`config.mk`:
```
export PLATFORM = asap7
export DESIGN_NAME = lsu_sram_bridge_flat
export DESIGN_NICKNAME = d
export VERILOG_FILES = /design/src/rtl/lsu_sram_bridge_if.sv /design/src/rtl/lsu_sram_bridge.sv /design/src/flat_wrapper.sv
export SDC_FILE = /design/constraint.sdc
export NUM_CORES = 1
export LEC_CHECK = 0
export BUFFER_PORTS_ARGS = -buffer_cell BUFx2_ASAP7_75t_R
export CAP_MARGIN = 20
export CORE_UTILIZATION = 45
export CORNER = WC
export DETAILED_ROUTE_END_ITERATION = 12
export PLACE_DENSITY_LB_ADDON = 0.08
export SYNTH_ARGS = -nofsm -noshare
export SYNTH_HDL_FRONTEND = slang
export SYNTH_SLANG_ARGS = --single-unit
```
`constraint.sdc`:
```
# times in ps, capacitances in fF
create_clock -name i_clk -period 410 [get_ports i_clk]
set_clock_uncertainty 15 [all_clocks]
set_input_delay 20.5 -clock i_clk [delete_from_list [all_inputs] [get_ports i_clk]]
set_output_delay 20.5 -clock i_clk [all_outputs]
set_load 5 [all_outputs]
```
`src/rtl/lsu_sram_bridge_if.sv`:
```
// CPU-side load/store request/response bus of the LSU-to-SRAM bridge.
//   req_valid/req_ready  : request handshake (accept when both high)
//   req_we               : 1 = store, 0 = load
//   req_addr             : byte address
//   req_wdata            : store data, right-aligned
//   req_size             : 00 byte, 01 half, 10 word, 11 illegal
//   req_unsigned         : load zero-extend (1) or sign-extend (0)
//   rsp_valid            : one-cycle response strobe
//   rsp_rdata            : extended load data (0 for stores and errors)
//   rsp_err              : fault or timeout flag
// Modports: master = CPU/LSU side, slave = bridge side.
interface lsu_sram_bridge_if;
  logic        req_valid;
  logic        req_ready;
  logic        req_we;
  logic [31:0] req_addr;
  logic [31:0] req_wdata;
  logic [1:0]  req_size;
  logic        req_unsigned;
  logic        rsp_valid;
  logic [31:0] rsp_rdata;
  logic        rsp_err;

  modport master (
    output req_valid, req_we, req_addr, req_wdata, req_size, req_unsigned,
    input  req_ready, rsp_valid, rsp_rdata, rsp_err
  );

  modport slave (
    input  req_valid, req_we, req_addr, req_wdata, req_size, req_unsigned,
    output req_ready, rsp_valid, rsp_rdata, rsp_err
  );
endinterface

```
`src/rtl/lsu_sram_bridge.sv`:
```
// Load/store adapter in front of the 32-bit IS61WV25616 SRAM controller.
// Takes one byte/half/word request at a time, checks alignment and the
// 512 KB address window, issues a single-cycle read or write pulse with a
// byte-lane mask and lane-replicated write data, waits for the controller
// ack (bounded by TIMEOUT_CYCLES) and returns a one-cycle response.
// Ports:
//   i_clk, i_reset       : clock, synchronous active-low reset
//   cpu                  : CPU request/response bus (slave modport)
//   o_sram_addr          : 16-bit-word address, bit0 always 0
//   o_sram_wdata         : lane-replicated write data
//   o_sram_bmask         : byte-lane mask for reads and writes
//   o_sram_wren/rden     : one-cycle write/read pulses
//   i_sram_rdata         : controller read data, valid with ack
//   i_sram_ack           : controller completion
module lsu_sram_bridge #(
  parameter logic [31:0] BASE_ADDR      = 32'h0008_0000,
  parameter int unsigned TIMEOUT_CYCLES = 16
) (
  input  logic                i_clk,
  input  logic                i_reset,
  lsu_sram_bridge_if.slave    cpu,
  output logic [17:0]         o_sram_addr,
  output logic [31:0]         o_sram_wdata,
  output logic [3:0]          o_sram_bmask,
  output logic                o_sram_wren,
  output logic                o_sram_rden,
  input  logic [31:0]         i_sram_rdata,
  input  logic                i_sram_ack
);

  localparam int unsigned CW = $clog2(TIMEOUT_CYCLES + 1);
  localparam logic [CW-1:0] TMO_LAST = CW'(TIMEOUT_CYCLES - 1);

  typedef enum logic [1:0] {
    S_IDLE,
    S_ISSUE,
    S_WAIT,
    S_RESP
  } state_t;

  state_t state, state_nxt;

  logic        req_we;
  logic [18:0] req_addr;
  logic [31:0] req_wdata;
  logic [1:0]  req_size;
  logic        req_uns;
  logic [31:0] rsp_rdata_q;
  logic        rsp_err_q;
  logic [CW-1:0] tmo_cnt;

  logic        fault;
  logic        tmo_hit;
  logic [31:0] rd_shift;
  logic [31:0] load_ext;
  logic [3:0]  lane_mask;
  logic [31:0] lane_wdata;

  // Request fault check on the live inputs (only meaningful when accepting).
  always_comb begin
    fault = 1'b0;
    case (cpu.req_size)
      2'b00:   fault = 1'b0;
      2'b01:   fault = cpu.req_addr[0];
      2'b10:   fault = |cpu.req_addr[1:0];
      default: fault = 1'b1;
    endcase
    if (cpu.req_addr[31:19] != BASE_ADDR[31:19]) fault = 1'b1;
  end

  assign tmo_hit = (tmo_cnt == TMO_LAST);

  // Accepted requests are naturally aligned, so shifting by the byte offset
  // brings the addressed lane to bit 0 for every size.
  assign rd_shift = i_sram_rdata >> {req_addr[1:0], 3'b000};

  always_comb begin
    load_ext = '0;
    case (req_size)
      2'b00:   load_ext = {{24{~req_uns & rd_shift[7]}}, rd_shift[7:0]};
      2'b01:   load_ext = {{16{~req_uns & rd_shift[15]}}, rd_shift[15:0]};
      default: load_ext = rd_shift;
    endcase
  end

  always_comb begin
    lane_mask  = '0;
    lane_wdata = '0;
    case (req_size)
      2'b00: begin
        lane_mask  = 4'b0001 << req_addr[1:0];
        lane_wdata = {4{req_wdata[7:0]}};
      end
      2'b01: begin
        lane_mask  = req_addr[1] ? 4'b1100 : 4'b0011;
        lane_wdata = {2{req_wdata[15:0]}};
      end
      2'b10: begin
        lane_mask  = 4'b1111;
        lane_wdata = req_wdata;
      end
      default: begin
        lane_mask  = '0;
        lane_wdata = '0;
      end
    endcase
  end

  // State register
  always_ff @(posedge i_clk) begin
    if (!i_reset) state <= S_IDLE;
    else          state <= state_nxt;
  end

  // Next-state logic
  always_comb begin
    state_nxt = state;
    case (state)
      S_IDLE:  if (cpu.req_valid) state_nxt = fault ? S_RESP : S_ISSUE;
      S_ISSUE: state_nxt = S_WAIT;
      S_WAIT:  if (i_sram_ack || tmo_hit) state_nxt = S_RESP;
      S_RESP:  state_nxt = S_IDLE;
      default: state_nxt = S_IDLE;
    endcase
  end

  // Request capture, timeout counter and response registers
  always_ff @(posedge i_clk) begin
    if (!i_reset) begin
      req_we      <= 1'b0;
      req_addr    <= '0;
      req_wdata   <= '0;
      req_size    <= '0;
      req_uns     <= 1'b0;
      rsp_rdata_q <= '0;
      rsp_err_q   <= 1'b0;
      tmo_cnt     <= '0;
    end else begin
      case (state)
        S_IDLE: begin
          if (cpu.req_valid) begin
            req_we      <= cpu.req_we;
            req_addr    <= cpu.req_addr[18:0];
            req_wdata   <= cpu.req_wdata;
            req_size    <= cpu.req_size;
            req_uns     <= cpu.req_unsigned;
            rsp_rdata_q <= '0;
            rsp_err_q   <= fault;
          end
        end
        S_ISSUE: tmo_cnt <= '0;
        S_WAIT: begin
          if (i_sram_ack) begin
            rsp_rdata_q <= req_we ? '0 : load_ext;
            rsp_err_q   <= 1'b0;
          end else if (tmo_hit) begin
            rsp_rdata_q <= '0;
            rsp_err_q   <= 1'b1;
          end else begin
            tmo_cnt <= tmo_cnt + 1'b1;
          end
        end
        S_RESP: begin
          rsp_rdata_q <= '0;
          rsp_err_q   <= 1'b0;
        end
        default: ;
      endcase
    end
  end

  // Outputs: everything forced to 0 outside the states that own it
  always_comb begin
    cpu.req_ready = 1'b0;
    cpu.rsp_valid = 1'b0;
    cpu.rsp_rdata = '0;
    cpu.rsp_err   = 1'b0;
    o_sram_addr   = '0;
    o_sram_wdata  = '0;
    o_sram_bmask  = '0;
    o_sram_wren   = 1'b0;
    o_sram_rden   = 1'b0;
    case (state)
      S_IDLE: cpu.req_ready = 1'b1;
      S_ISSUE: begin
        o_sram_addr  = {req_addr[18:2], 1'b0};
        o_sram_wdata = lane_wdata;
        o_sram_bmask = lane_mask;
        o_sram_wren  = req_we;
        o_sram_rden  = ~req_we;
      end
      S_WAIT: begin
        o_sram_addr  = {req_addr[18:2], 1'b0};
        o_sram_wdata = lane_wdata;
        o_sram_bmask = lane_mask;
      end
      S_RESP: begin
        cpu.rsp_valid = 1'b1;
        cpu.rsp_rdata = rsp_rdata_q;
        cpu.rsp_err   = rsp_err_q;
      end
      default: ;
    endcase
  end

endmodule

```
`src/flat_wrapper.sv`:
```
// flat-port wrapper written by rule: the top's interface ports become plain ports
module lsu_sram_bridge_flat 
#(
  parameter logic [31:0] BASE_ADDR      = 32'h0008_0000,
  parameter int unsigned TIMEOUT_CYCLES = 16
)
  (i_clk, i_reset, o_sram_addr, o_sram_wdata, o_sram_bmask, o_sram_wren, o_sram_rden, i_sram_rdata, i_sram_ack, cpu_req_valid, cpu_req_we, cpu_req_addr, cpu_req_wdata, cpu_req_size, cpu_req_unsigned, cpu_req_ready, cpu_rsp_valid, cpu_rsp_rdata, cpu_rsp_err);
  lsu_sram_bridge_if cpu_i ();
  input  logic i_clk;
  input  logic i_reset;
  output logic [17:0] o_sram_addr;
  output logic [31:0] o_sram_wdata;
  output logic [3:0] o_sram_bmask;
  output logic o_sram_wren;
  output logic o_sram_rden;
  input  logic [31:0] i_sram_rdata;
  input  logic i_sram_ack;
  input wire logic [$bits(cpu_i.req_valid)-1:0] cpu_req_valid;
  input wire logic [$bits(cpu_i.req_we)-1:0] cpu_req_we;
  input wire logic [$bits(cpu_i.req_addr)-1:0] cpu_req_addr;
  input wire logic [$bits(cpu_i.req_wdata)-1:0] cpu_req_wdata;
  input wire logic [$bits(cpu_i.req_size)-1:0] cpu_req_size;
  input wire logic [$bits(cpu_i.req_unsigned)-1:0] cpu_req_unsigned;
  output wire logic [$bits(cpu_i.req_ready)-1:0] cpu_req_ready;
  output wire logic [$bits(cpu_i.rsp_valid)-1:0] cpu_rsp_valid;
  output wire logic [$bits(cpu_i.rsp_rdata)-1:0] cpu_rsp_rdata;
  output wire logic [$bits(cpu_i.rsp_err)-1:0] cpu_rsp_err;
  assign cpu_i.req_valid = cpu_req_valid;
  assign cpu_i.req_we = cpu_req_we;
  assign cpu_i.req_addr = cpu_req_addr;
  assign cpu_i.req_wdata = cpu_req_wdata;
  assign cpu_i.req_size = cpu_req_size;
  assign cpu_i.req_unsigned = cpu_req_unsigned;
  assign cpu_req_ready = cpu_i.req_ready;
  assign cpu_rsp_valid = cpu_i.rsp_valid;
  assign cpu_rsp_rdata = cpu_i.rsp_rdata;
  assign cpu_rsp_err = cpu_i.rsp_err;
  lsu_sram_bridge #(.BASE_ADDR(BASE_ADDR), .TIMEOUT_CYCLES(TIMEOUT_CYCLES)) u_core (.i_clk(i_clk), .i_reset(i_reset), .cpu(cpu_i), .o_sram_addr(o_sram_addr), .o_sram_wdata(o_sram_wdata), .o_sram_bmask(o_sram_bmask), .o_sram_wren(o_sram_wren), .o_sram_rden(o_sram_rden), .i_sram_rdata(i_sram_rdata), .i_sram_ack(i_sram_ack));
endmodule
```
==> results of run 1 <==
final cells by class:
type	instances	area, sq um	share of cell area (%)
inverters	35	1.764	1.364
multi-input cells	445	51.31	39.66
well taps	102	2.974	2.299
flip-flops and latches	95	27.72	21.42
repair buffers	450	43.59	33.70
clock inverters	2	0.2041	0.1578
clock buffers	14	1.764	1.364
tie cells	1	0.04374	0.03381
worst max-delay path, cell delays in order, from the launching register on:
cell	delay, ps
DFFHQNx2	121
BUFx12f	42
XNOR2x2	69
OAI22x1	29
AND2x2	37
BUFx6f	30
through the flow:
step	cells	util, %
floorplan	696	-
global placement	905	51.26
detailed placement	905	51.26
CTS	1091	63.48
global route	1144	67.70
finish	1144	67.70
kinds of logic after synthesis:
| kind of cell | after synthesis | synth area share, % |
|---|---|---|
| other cells | 1 | 0.04998 |
| buf+inv | 156 | 13.63 |
| flops | 95 | 31.65 |
| xor+xnor | 3 | 0.5497 |
| compound gates | 237 | 33.28 |
| simple gates | 204 | 20.84 |
cell usage after synthesis (10+ instances only):
| cell type | n |
|---|---|
| BUFx2 | 96 |
| AOI211x1 | 16 |
| OAI22x1 | 39 |
| AO21x1 | 50 |
| BUFx3 | 16 |
| AOI21x1 | 14 |
| AND2x2 | 47 |
| NAND2x1 | 43 |
| OA211x2 | 68 |
| DFFHQNx1 | 95 |
| OR3x1 | 15 |
| NOR2x1 | 71 |
| OA21x2 | 20 |
| AND3x1 | 11 |
| INVx1 | 30 |
| OAI21x1 | 10 |
power by group through the flow:
stage	clock network, W	registers, W	logic [W]
3_3_place_gp	0	0.000275	0.000279
5_1_grt	0.000146	0.000270	0.000404
3_5_place_dp	0	0.000276	0.000282
4_1_cts	0.000140	0.000269	0.000356
2_1_floorplan	0	0.000272	0.000248
6_report	0.000140	0.000269	0.000390
sequential cells by signal (all words and copies together), names as in the netlist:
name                flops
u_core.rsp_err_q        1
u_core.tmo_cnt          5
u_core.req_wdata       32
u_core.state            2
u_core.req_size         2
u_core.req_uns          1
u_core.req_addr        19
u_core.req_we           1
u_core.rsp_rdata_q     32
placed cells by master, fill, tap and decap left out, types with 2 or more instances in the layout:
cell type,count
BUFx3,30
OR2x6,2
OAI22x1,39
OR3x1,15
OA211x2,68
AND3x1,11
NAND2x2,3
AO21x1,50
OR4x1,3
XNOR2x2,2
BUFx4,11
AO211x2,8
OA21x2,20
AND4x1,6
BUFx4f,9
OAI21x1,10
INVx2,5
NOR2x2,51
NAND2x1,41
INVx1,27
AO22x1,7
OR2x2,2
AND2x2,47
BUFx6f,93
BUFx2,300
NOR2x1,20
INVx5,3
AOI21x1,14
DFFHQNx1,94
BUFx12f,16
AOI211x1,16
BUFx10,4
path summary, 6_finish.rpt:
check,end
worst max-delay path,o_sram_wdata[12]
worst min register to register,u_core.rsp_rdata_q[29]
worst min-delay path,u_core.req_wdata[31]
worst max register to register,u_core.rsp_rdata_q[30]
repair_timing:
item / CTS / global route
gates resized for setup: 277 / 118
pin swaps: 12 / 25
hold buffers: 146 / 27
endpoints found under the hold margin: 90 / 27
endpoints found under the setup margin: 88 / 126
gates cloned: 8 / 10
setup buffers: 16 / 22
routing by layer:
layer / GRT usage [%] / vias to the layer above
M1: - / 3043
M2: 24.15 / 4155
M3: 23.44 / 503
M4: 3.992 / 108
M5: 3.244 / 0
M6: 0 / 0
M7: 0 / -
==> impl_metrics.env, run 1 <==
export IMPL_pwr_share_seq_pct=33.7
export IMPL_worst_ep_required_time_ps=375
export IMPL_hold_depth=4
export IMPL_cellPowerDensity_mw_per_mm2=6173
export IMPL_period_needed_ps=463.7
export IMPL_avgSynthCellArea_sq_um=0.1258
export IMPL_worst_slack_ps=-53.70
export IMPL_timing_final_crit_share_pct=113.1
export IMPL_synth_main_ff_cell="DFFHQNx1"
export IMPL_ys_seq_elements=95
export IMPL_yosys_top_cells_area="DFFHQNx1 32%, OA211x2 9.1%, BUFx2 8.0%, NOR2x1 7.1%, OAI22x1 6.5%"
export IMPL_ctsLongestPathBuffers=2
export IMPL_wire_per_inst_microns=2.183
export IMPL_worst_pin_slew_ps=142.2
export IMPL_root_buffer="BUFx4"
export IMPL_rows=51
export IMPL_drt_iter0_markers=198
export IMPL_numCtsBuffers=9
export IMPL_grt_pass1_vias=7425
export IMPL_fp_coreArea_sq_um=191.1
export IMPL_ff2ff_path_depth=7
export IMPL_drt_pass1_iterations=4
export IMPL_cts_tree="done"
export IMPL_wl_m2_microns=909
export IMPL_grt_overflow_total=0
export IMPL_end_kind="output port"
export IMPL_ios=195
export IMPL_p_clk_share_pct=17.5
export IMPL_outcome="finished, violations left"
export IMPL_vias_per_cell=6.826
export IMPL_top_layer_used="M5"
export IMPL_rsz0062_at_grt="true"
export IMPL_synthDistinctLibCells=36
export IMPL_max_cap_violations=0
export IMPL_worstSetupStartpointType="register"
export IMPL_synthArstFlopShare_pct=0
export IMPL_finalMaxSlewViolations=0
export IMPL_fillers=947
export IMPL_arrival_ps=428
export IMPL_syn_cell_area_sq_um=87.52
export IMPL_area_growth_pct=47.81
export IMPL_diodes=0
export IMPL_finalInstanceArea_sq_um=129.4
export IMPL_crit_type="reg -> out"
export IMPL_power_leakage_nw=1970
export IMPL_wl_m3_microns=1234
export IMPL_violations="negative setup slack"
export IMPL_combinationalPowerShare_pct=48.8
export IMPL_nNetsFinal=1141
export IMPL_hpwl_microns=1594
export IMPL_synth_cells=696
export IMPL_hp_class="in -> reg"
export IMPL_dieArea_sq_um=254.3
export IMPL_clk_pin_slew_ps=44
export IMPL_grt_pass1_wl_microns=3642
export IMPL_synth_top_area_share_pct=31.65
export IMPL_min_from="cpu_req_wdata[31]"
export IMPL_finalPower_w=0.0007986
export IMPL_r2r_start="u_core.req_size[0]"
export IMPL_intPower_w=0.0005065
export IMPL_tns_ps=-2319
export IMPL_mappedNetlistNets=800
export IMPL_antenna_left=0
export IMPL_grt_max_degree=54
export IMPL_insertion_delay_ps=97
export IMPL_grt_use_total_pct=11.29
export IMPL_synth_top_cell_by_area="DFFHQNx1"
export IMPL_p_switching_w=0.0002901
export IMPL_dieHeight_microns=15.95
export IMPL_gp_congestion=0.6216
export IMPL_peakVddDrop_uv=2255
export IMPL_fmax_mhz=2157
export IMPL_p_sw_share_pct=36.32
export IMPL_port_buffers=193
export IMPL_timing_hold_ws_ps=5.104
export IMPL_place_area_sq_um=97.95
export IMPL_drive_gt1_share_pct=65.64
export IMPL_yosysSeqAreaShare_pct=31.65
export IMPL_finalHoldViolCount=0
export IMPL_setup_violations=99
export IMPL_drc=0
export IMPL_routed_wl_microns=2497
export IMPL_start_util_pct=45.80
export IMPL_vias=7809
export IMPL_ff2ff_setup_slack_ps=-8
export IMPL_m4_length_microns=244
export IMPL_cts_sinks=95
export IMPL_slew_limit_headroom_pct=55.57
export IMPL_crit_start="u_core.req_size[0]"
export IMPL_pre_cts_ws_ps=10.77
export IMPL_die_w_microns=15.95
export IMPL_h_tree_depth=3
export IMPL_yosys_warnings=1
export IMPL_crit_fanout=7
Power figures use the tool's default switching activity.
==> inputs of run 2 (changes only) <==
BUFFER_PORTS_ARGS = default   (was -buffer_cell BUFx2_ASAP7_75t_R)
CORE_UTILIZATION = 40   (was 45)
DONT_BUFFER_PORTS = 1   (was default)
==> impl_metrics.env, run 2 (synthesized netlist as in run 1, its figures left out) <==
export IMPL_ctsLongestPathBuffers=2
export IMPL_hold_depth=4
export IMPL_finalMaxSlewViolations=0
export IMPL_fmax_mhz=2143
export IMPL_dieHeight_microns=16.79
export IMPL_max_cap_violations=0
export IMPL_rows=54
export IMPL_crit_fanout=4
export IMPL_combinationalPowerShare_pct=50.3
export IMPL_p_switching_w=0.0002996
export IMPL_min_to="u_core.req_wdata[31]"
export IMPL_power_leakage_nw=1954
export IMPL_pwr_share_seq_pct=33.8
export IMPL_largestRegisters="u_core.req_wdata x32, u_core.rsp_rdata_q x32, u_core.req_addr x19"
export IMPL_worst_slack_ps=-56.54
export IMPL_gp_congestion=0.5751
export IMPL_worst_pin_slew_ps=164.5
export IMPL_vias_per_cell=6.999
export IMPL_ff2ff_path_depth=8
export IMPL_vias=7979
export IMPL_drive_gt1_share_pct=66.67
export IMPL_start_util_pct=40.72
export IMPL_root_buffer="BUFx4"
export IMPL_min_from="cpu_req_wdata[31]"
export IMPL_die_w_microns=16.79
export IMPL_max_stage_delay_ps=90
export IMPL_crit_chain="BUFx6f > XNOR2x2 > AO21x1 > BUFx3 > AOI21x1 > BUFx3"
export IMPL_rsz0062_at_grt="true"
export IMPL_period_needed_ps=466.5
export IMPL_arrival_ps=431
export IMPL_timing_final_crit_share_pct=113.8
export IMPL_grt_pass1_vias=6970
export IMPL_peakVddDrop_uv=2240
export IMPL_drt_iter0_markers=142
export IMPL_setup_violations=145
export IMPL_timing_critical_path_mode_cell="BUFx3"
export IMPL_p_clk_share_pct=15.9
export IMPL_grt_max_degree=72
export IMPL_diodes=0
export IMPL_ios=195
export IMPL_final_common_cell="BUFx2"
export IMPL_fillers=1036
export IMPL_grt_use_total_pct=10.35
export IMPL_insertion_delay_ps=99
export IMPL_grt_pass1_wl_microns=3702
export IMPL_ff2ff_setup_slack_ps=-18
export IMPL_drt_pass1_iterations=3
export IMPL_end_kind="output port"
export IMPL_wire_per_inst_microns=2.407
export IMPL_numCtsBuffers=9
export IMPL_worstSetupStartpointType="register"
export IMPL_routed_wl_microns=2744
export IMPL_fp_coreArea_sq_um=214.9
export IMPL_grt_overflow_total=0
export IMPL_crit_slowest_cell="DFFHQNx1"
export IMPL_postLayoutCoreUtil_pct=60.85
export IMPL_intPower_w=0.0004951
export IMPL_final_cell_mix="302 x BUFx2, 93 x DFFHQNx1, 84 x BUFx6f"
export IMPL_finalHoldViolCount=0
export IMPL_outcome="finished, violations left"
export IMPL_regToRegEndpoint="u_core.rsp_rdata_q[31]"
export IMPL_antenna_left=0
export IMPL_cts_tree="done"
export IMPL_worst_ep_required_time_ps=375
export IMPL_drc=0
export IMPL_nNetsFinal=1131
export IMPL_h_tree_depth=3
export IMPL_p_sw_share_pct=37.61
export IMPL_clk_pin_slew_ps=45
export IMPL_cp_top_family="buffers and inverters"
export IMPL_cp_num_buf_inv=3
export IMPL_violations="negative setup slack"
export IMPL_dieArea_sq_um=282.0
export IMPL_hpwl_microns=1638
export IMPL_finalPower_w=0.0007967
export IMPL_placed_cells=785
export IMPL_cts_sinks=95
export IMPL_cellPowerDensity_mw_per_mm2=6091
export IMPL_tns_ps=-3155
export IMPL_fin_cells=1140
export IMPL_crit_type="reg -> out"
export IMPL_area_growth_pct=49.44
export IMPL_slew_limit_headroom_pct=48.61
export IMPL_hp_class="in -> reg"
export IMPL_port_buffers=0
export IMPL_cp_depth=6
export IMPL_r2r_start="u_core.state[0]"
-- run 2: worst max-delay path by stage --
stage / startpoint / endpoint / slack (ps)
detailed placement: u_core.req_addr[1] / u_core.rsp_rdata_q[29] / 8
global placement: u_core.req_addr[0] / u_core.rsp_rdata_q[24] / 17
global route: u_core.state[1] / o_sram_bmask[1] / -72
floorplan: u_core.state[1] / u_core.req_wdata[14] / 7
finish: u_core.state[0] / o_sram_bmask[1] / -57
CTS: u_core.state[1] / o_sram_bmask[1] / -55
-- run 2: layer usage --
layer	track usage [%]	up-vias	wire length, microns
M7	0	-	0
M6	0	0	0
M5	2.924	0	117
M4	3.699	126	266
M3	20.69	553	1360
M2	23.10	4277	999
M1	-	3023	-
-- run 2: power groups by stage --
stage	registers [W]	clock network, W	logic [W]
after CTS	0.000267	0.000128	0.000339
after global routing	0.000270	0.000133	0.000415
after detailed placement	0.000275	0	0.000260
after floorplan	0.000272	0	0.000248
after global placement	0.000275	0	0.000258
final	0.000269	0.000126	0.000401
-- run 2: final cells by class --
class	count	area (sq um)	share of cell area, %
Multi-Input combinational cell	446	52.63	40.24
Timing Repair Buffer	439	43.81	33.50
Sequential cell	95	27.73	21.20
Tap cell	108	3.149	2.408
Inverter	35	1.750	1.338
Clock buffer	12	1.356	1.037
Clock inverter	4	0.3208	0.2452
Tie cell	1	0.04374	0.03344
-- run 2: timing repair --
action | 4_1_cts | 5_1_grt
setup buffers | 24 | 10
hold buffers | 168 | 119
setup endpoints to repair | 92 | 174
hold endpoints to repair | 95 | 66
pin swaps | 27 | 20
gates cloned | 7 | 12
-- run 2: per-stage QoR --
step / area [sq um] / setup slack, ps / hold WS [ps]
global route: 130.8 / -72.28 / -0.5700
finish: 130.8 / -56.54 / 5.638
global placement: 89.65 / 16.74 / 17.13
detailed placement: 89.65 / 8.435 / 16.41
CTS: 114.4 / -54.78 / -51.68
floorplan: 87.52 / 7.015 / 25.23
-- run 2: tightest hold or removal path: stages --
cell	delay [ps]
BUFx2	23
BUFx2	27
BUFx2	27
OA211x2	46
==> inputs of run 3 (changes only) <==
--- a/constraint.sdc
+++ b/constraint.sdc
@@ -5,2 +5,2 @@
 set_output_delay 20.5 -clock i_clk [all_outputs]
-set_load 5 [all_outputs]
+set_load 1 [all_outputs]
==> impl_metrics.env, run 3 (synthesized netlist as in run 1, its figures left out) <==
export IMPL_rows=54
export IMPL_hpwl_microns=1598
export IMPL_worst_slack_ps=-31.54
export IMPL_crit_slowest_cell="DFFHQNx2"
export IMPL_area_growth_pct=34.18
export IMPL_port_buffers=0
export IMPL_fin_cells=1057
export IMPL_numCtsBuffers=9
export IMPL_finalMaxSlewViolations=0
export IMPL_grt_use_total_pct=9.800
export IMPL_drt_pass1_iterations=4
export IMPL_arrival_ps=406
export IMPL_violations="negative setup slack"
export IMPL_placed_cells=722
export IMPL_cellPowerDensity_mw_per_mm2=6576
export IMPL_diodes=0
export IMPL_setup_violations=44
export IMPL_dieHeight_microns=16.79
export IMPL_top_layer_used="M5"
export IMPL_hold_depth=5
export IMPL_min_from="i_sram_rdata[31]"
export IMPL_final_common_cell="BUFx2"
export IMPL_h_tree_depth=3
export IMPL_period_needed_ps=441.5
export IMPL_rsz0062_at_grt="true"
export IMPL_clk_pin_slew_ps=48
export IMPL_slew_limit_headroom_pct=48.71
export IMPL_worstSetupStartpointType="register"
export IMPL_ff2ff_path_depth=7
export IMPL_timing_final_crit_share_pct=107.7
export IMPL_start_util_pct=40.72
export IMPL_antenna_left=0
export IMPL_vias=7418
export IMPL_outcome="finished, violations left"
export IMPL_worst_ep_required_time_ps=375
export IMPL_insertion_delay_ps=98
export IMPL_postLayoutCoreUtil_pct=54.64
export IMPL_fp_coreArea_sq_um=214.9
export IMPL_gp_congestion=0.5783
export IMPL_crit_fanout=6
export IMPL_largestRegisters="u_core.req_wdata x32, u_core.rsp_rdata_q x32, u_core.req_addr x19"
export IMPL_r2r_start="u_core.req_size[0]"
export IMPL_max_stage_delay_ps=114
export IMPL_final_cell_mix="303 x BUFx2, 93 x DFFHQNx1, 68 x OA211x2"
export IMPL_die_w_microns=16.79
export IMPL_max_cap_violations=0
export IMPL_grt_overflow_total=0
export IMPL_ctsLongestPathBuffers=2
export IMPL_regToRegEndpoint="u_core.rsp_rdata_q[28]"
export IMPL_wl_m3_microns=1217
export IMPL_finalHoldViolCount=0
export IMPL_m4_length_microns=227
export IMPL_cp_num_buf_inv=2
export IMPL_wire_per_inst_microns=2.381
export IMPL_drt_iter0_markers=185
export IMPL_vias_per_cell=7.018
export IMPL_cts_tree="done"
export IMPL_ios=195
export IMPL_routed_wl_microns=2517
export IMPL_dieArea_sq_um=282.0
export IMPL_root_buffer="BUFx4"
export IMPL_grt_pass1_wl_microns=3479
export IMPL_peakVddDrop_uv=2897
export IMPL_power_leakage_nw=1477
export IMPL_drc=0
export IMPL_cts_sinks=95
export IMPL_hp_class="in -> reg"
export IMPL_crit_chain="BUFx12f > BUFx3 > NAND2x1 > OA211x2 > OA21x2"
export IMPL_worst_pin_slew_ps=164.1
export IMPL_cp_top_family="flip-flops"
export IMPL_pre_cts_ws_ps=12.79
export IMPL_tns_ps=-653.7
export IMPL_grt_max_degree=72
export IMPL_ff2ff_setup_slack_ps=0.04
export IMPL_wl_m2_microns=966
export IMPL_timing_hold_ws_ps=4.139
export IMPL_drive_gt1_share_pct=62.91
export IMPL_min_to="u_core.rsp_rdata_q[31]"
export IMPL_grt_pass1_vias=6480
export IMPL_end_kind="output port"
export IMPL_crit_type="reg -> out"
export IMPL_fmax_mhz=2265
export IMPL_nNetsFinal=1048
[run 3: layer usage]
metal,global-route usage (%),vias to the layer above
M7,0,-
M6,0,0
M5,3.457,0
M4,3.630,114
M3,19.04,469
M2,21.83,3979
M1,-,2856
[run 3: how the worst max path moves through the flow]
stage / startpoint / endpoint / slack, ps / depth (start not counted)
after detailed placement: u_core.req_addr[0] / u_core.rsp_rdata_q[28] / 13 / 6
after CTS: u_core.req_size[0] / o_sram_wdata[10] / -32 / 4
after global placement: u_core.req_addr[0] / u_core.rsp_rdata_q[26] / 17 / 6
after floorplan: u_core.state[1] / u_core.req_wdata[14] / 7 / 7
after global routing: u_core.req_size[0] / o_sram_wdata[14] / -44 / 4
final: u_core.req_size[0] / o_sram_wdata[26] / -32 / 5
[run 3: worst reg2reg max path: stages (launching register included)]
cell,delay [ps]
DFFHQNx2,125
INVx2,25
BUFx3,31
AND4x1,39
AO32x1,54
BUFx6f,43
AOI211x1,24
OAI22x1,29
[run 3: where the power goes]
| group | internal (W) | leakage, nW | switching [W] |
|---|---|---|---|
| Combinational | 0.000163 | 1170 | 0.000158 |
| Clock | 0.0000996 | 53.0 | 0.0000811 |
| Sequential | 0.000246 | 256 | 0.0000233 |
[run 3: area by class of cell]
type / instances / area (sq um)
clock buffer: 13 / 2.435
clock inverter: 3 / 0.2624
fill: 1024 / 97.50
inverter: 35 / 1.720
multi-input combinational: 445 / 51.60
sequential: 95 / 27.73
tap: 108 / 3.149
tie: 1 / 0.04374
timing repair buffer: 357 / 30.50
[run 3: timing repair]
action,4_1_cts,5_1_grt
gates cloned,5,7
hold buffers,153,135
endpoints found under the hold margin,95,62
setup buffers,13,6
pin swaps,15,26
endpoints found under the setup margin,87,152
[run 3: stage by stage]
stage / instance area (sq um) / power [W]
global route: 117.4 / 0.0007942
detailed placement: 84.05 / 0.0004966
CTS: 101.7 / 0.0007164
global placement: 84.05 / 0.0004950
finish: 117.4 / 0.0007723
floorplan: 87.52 / 0.0004932
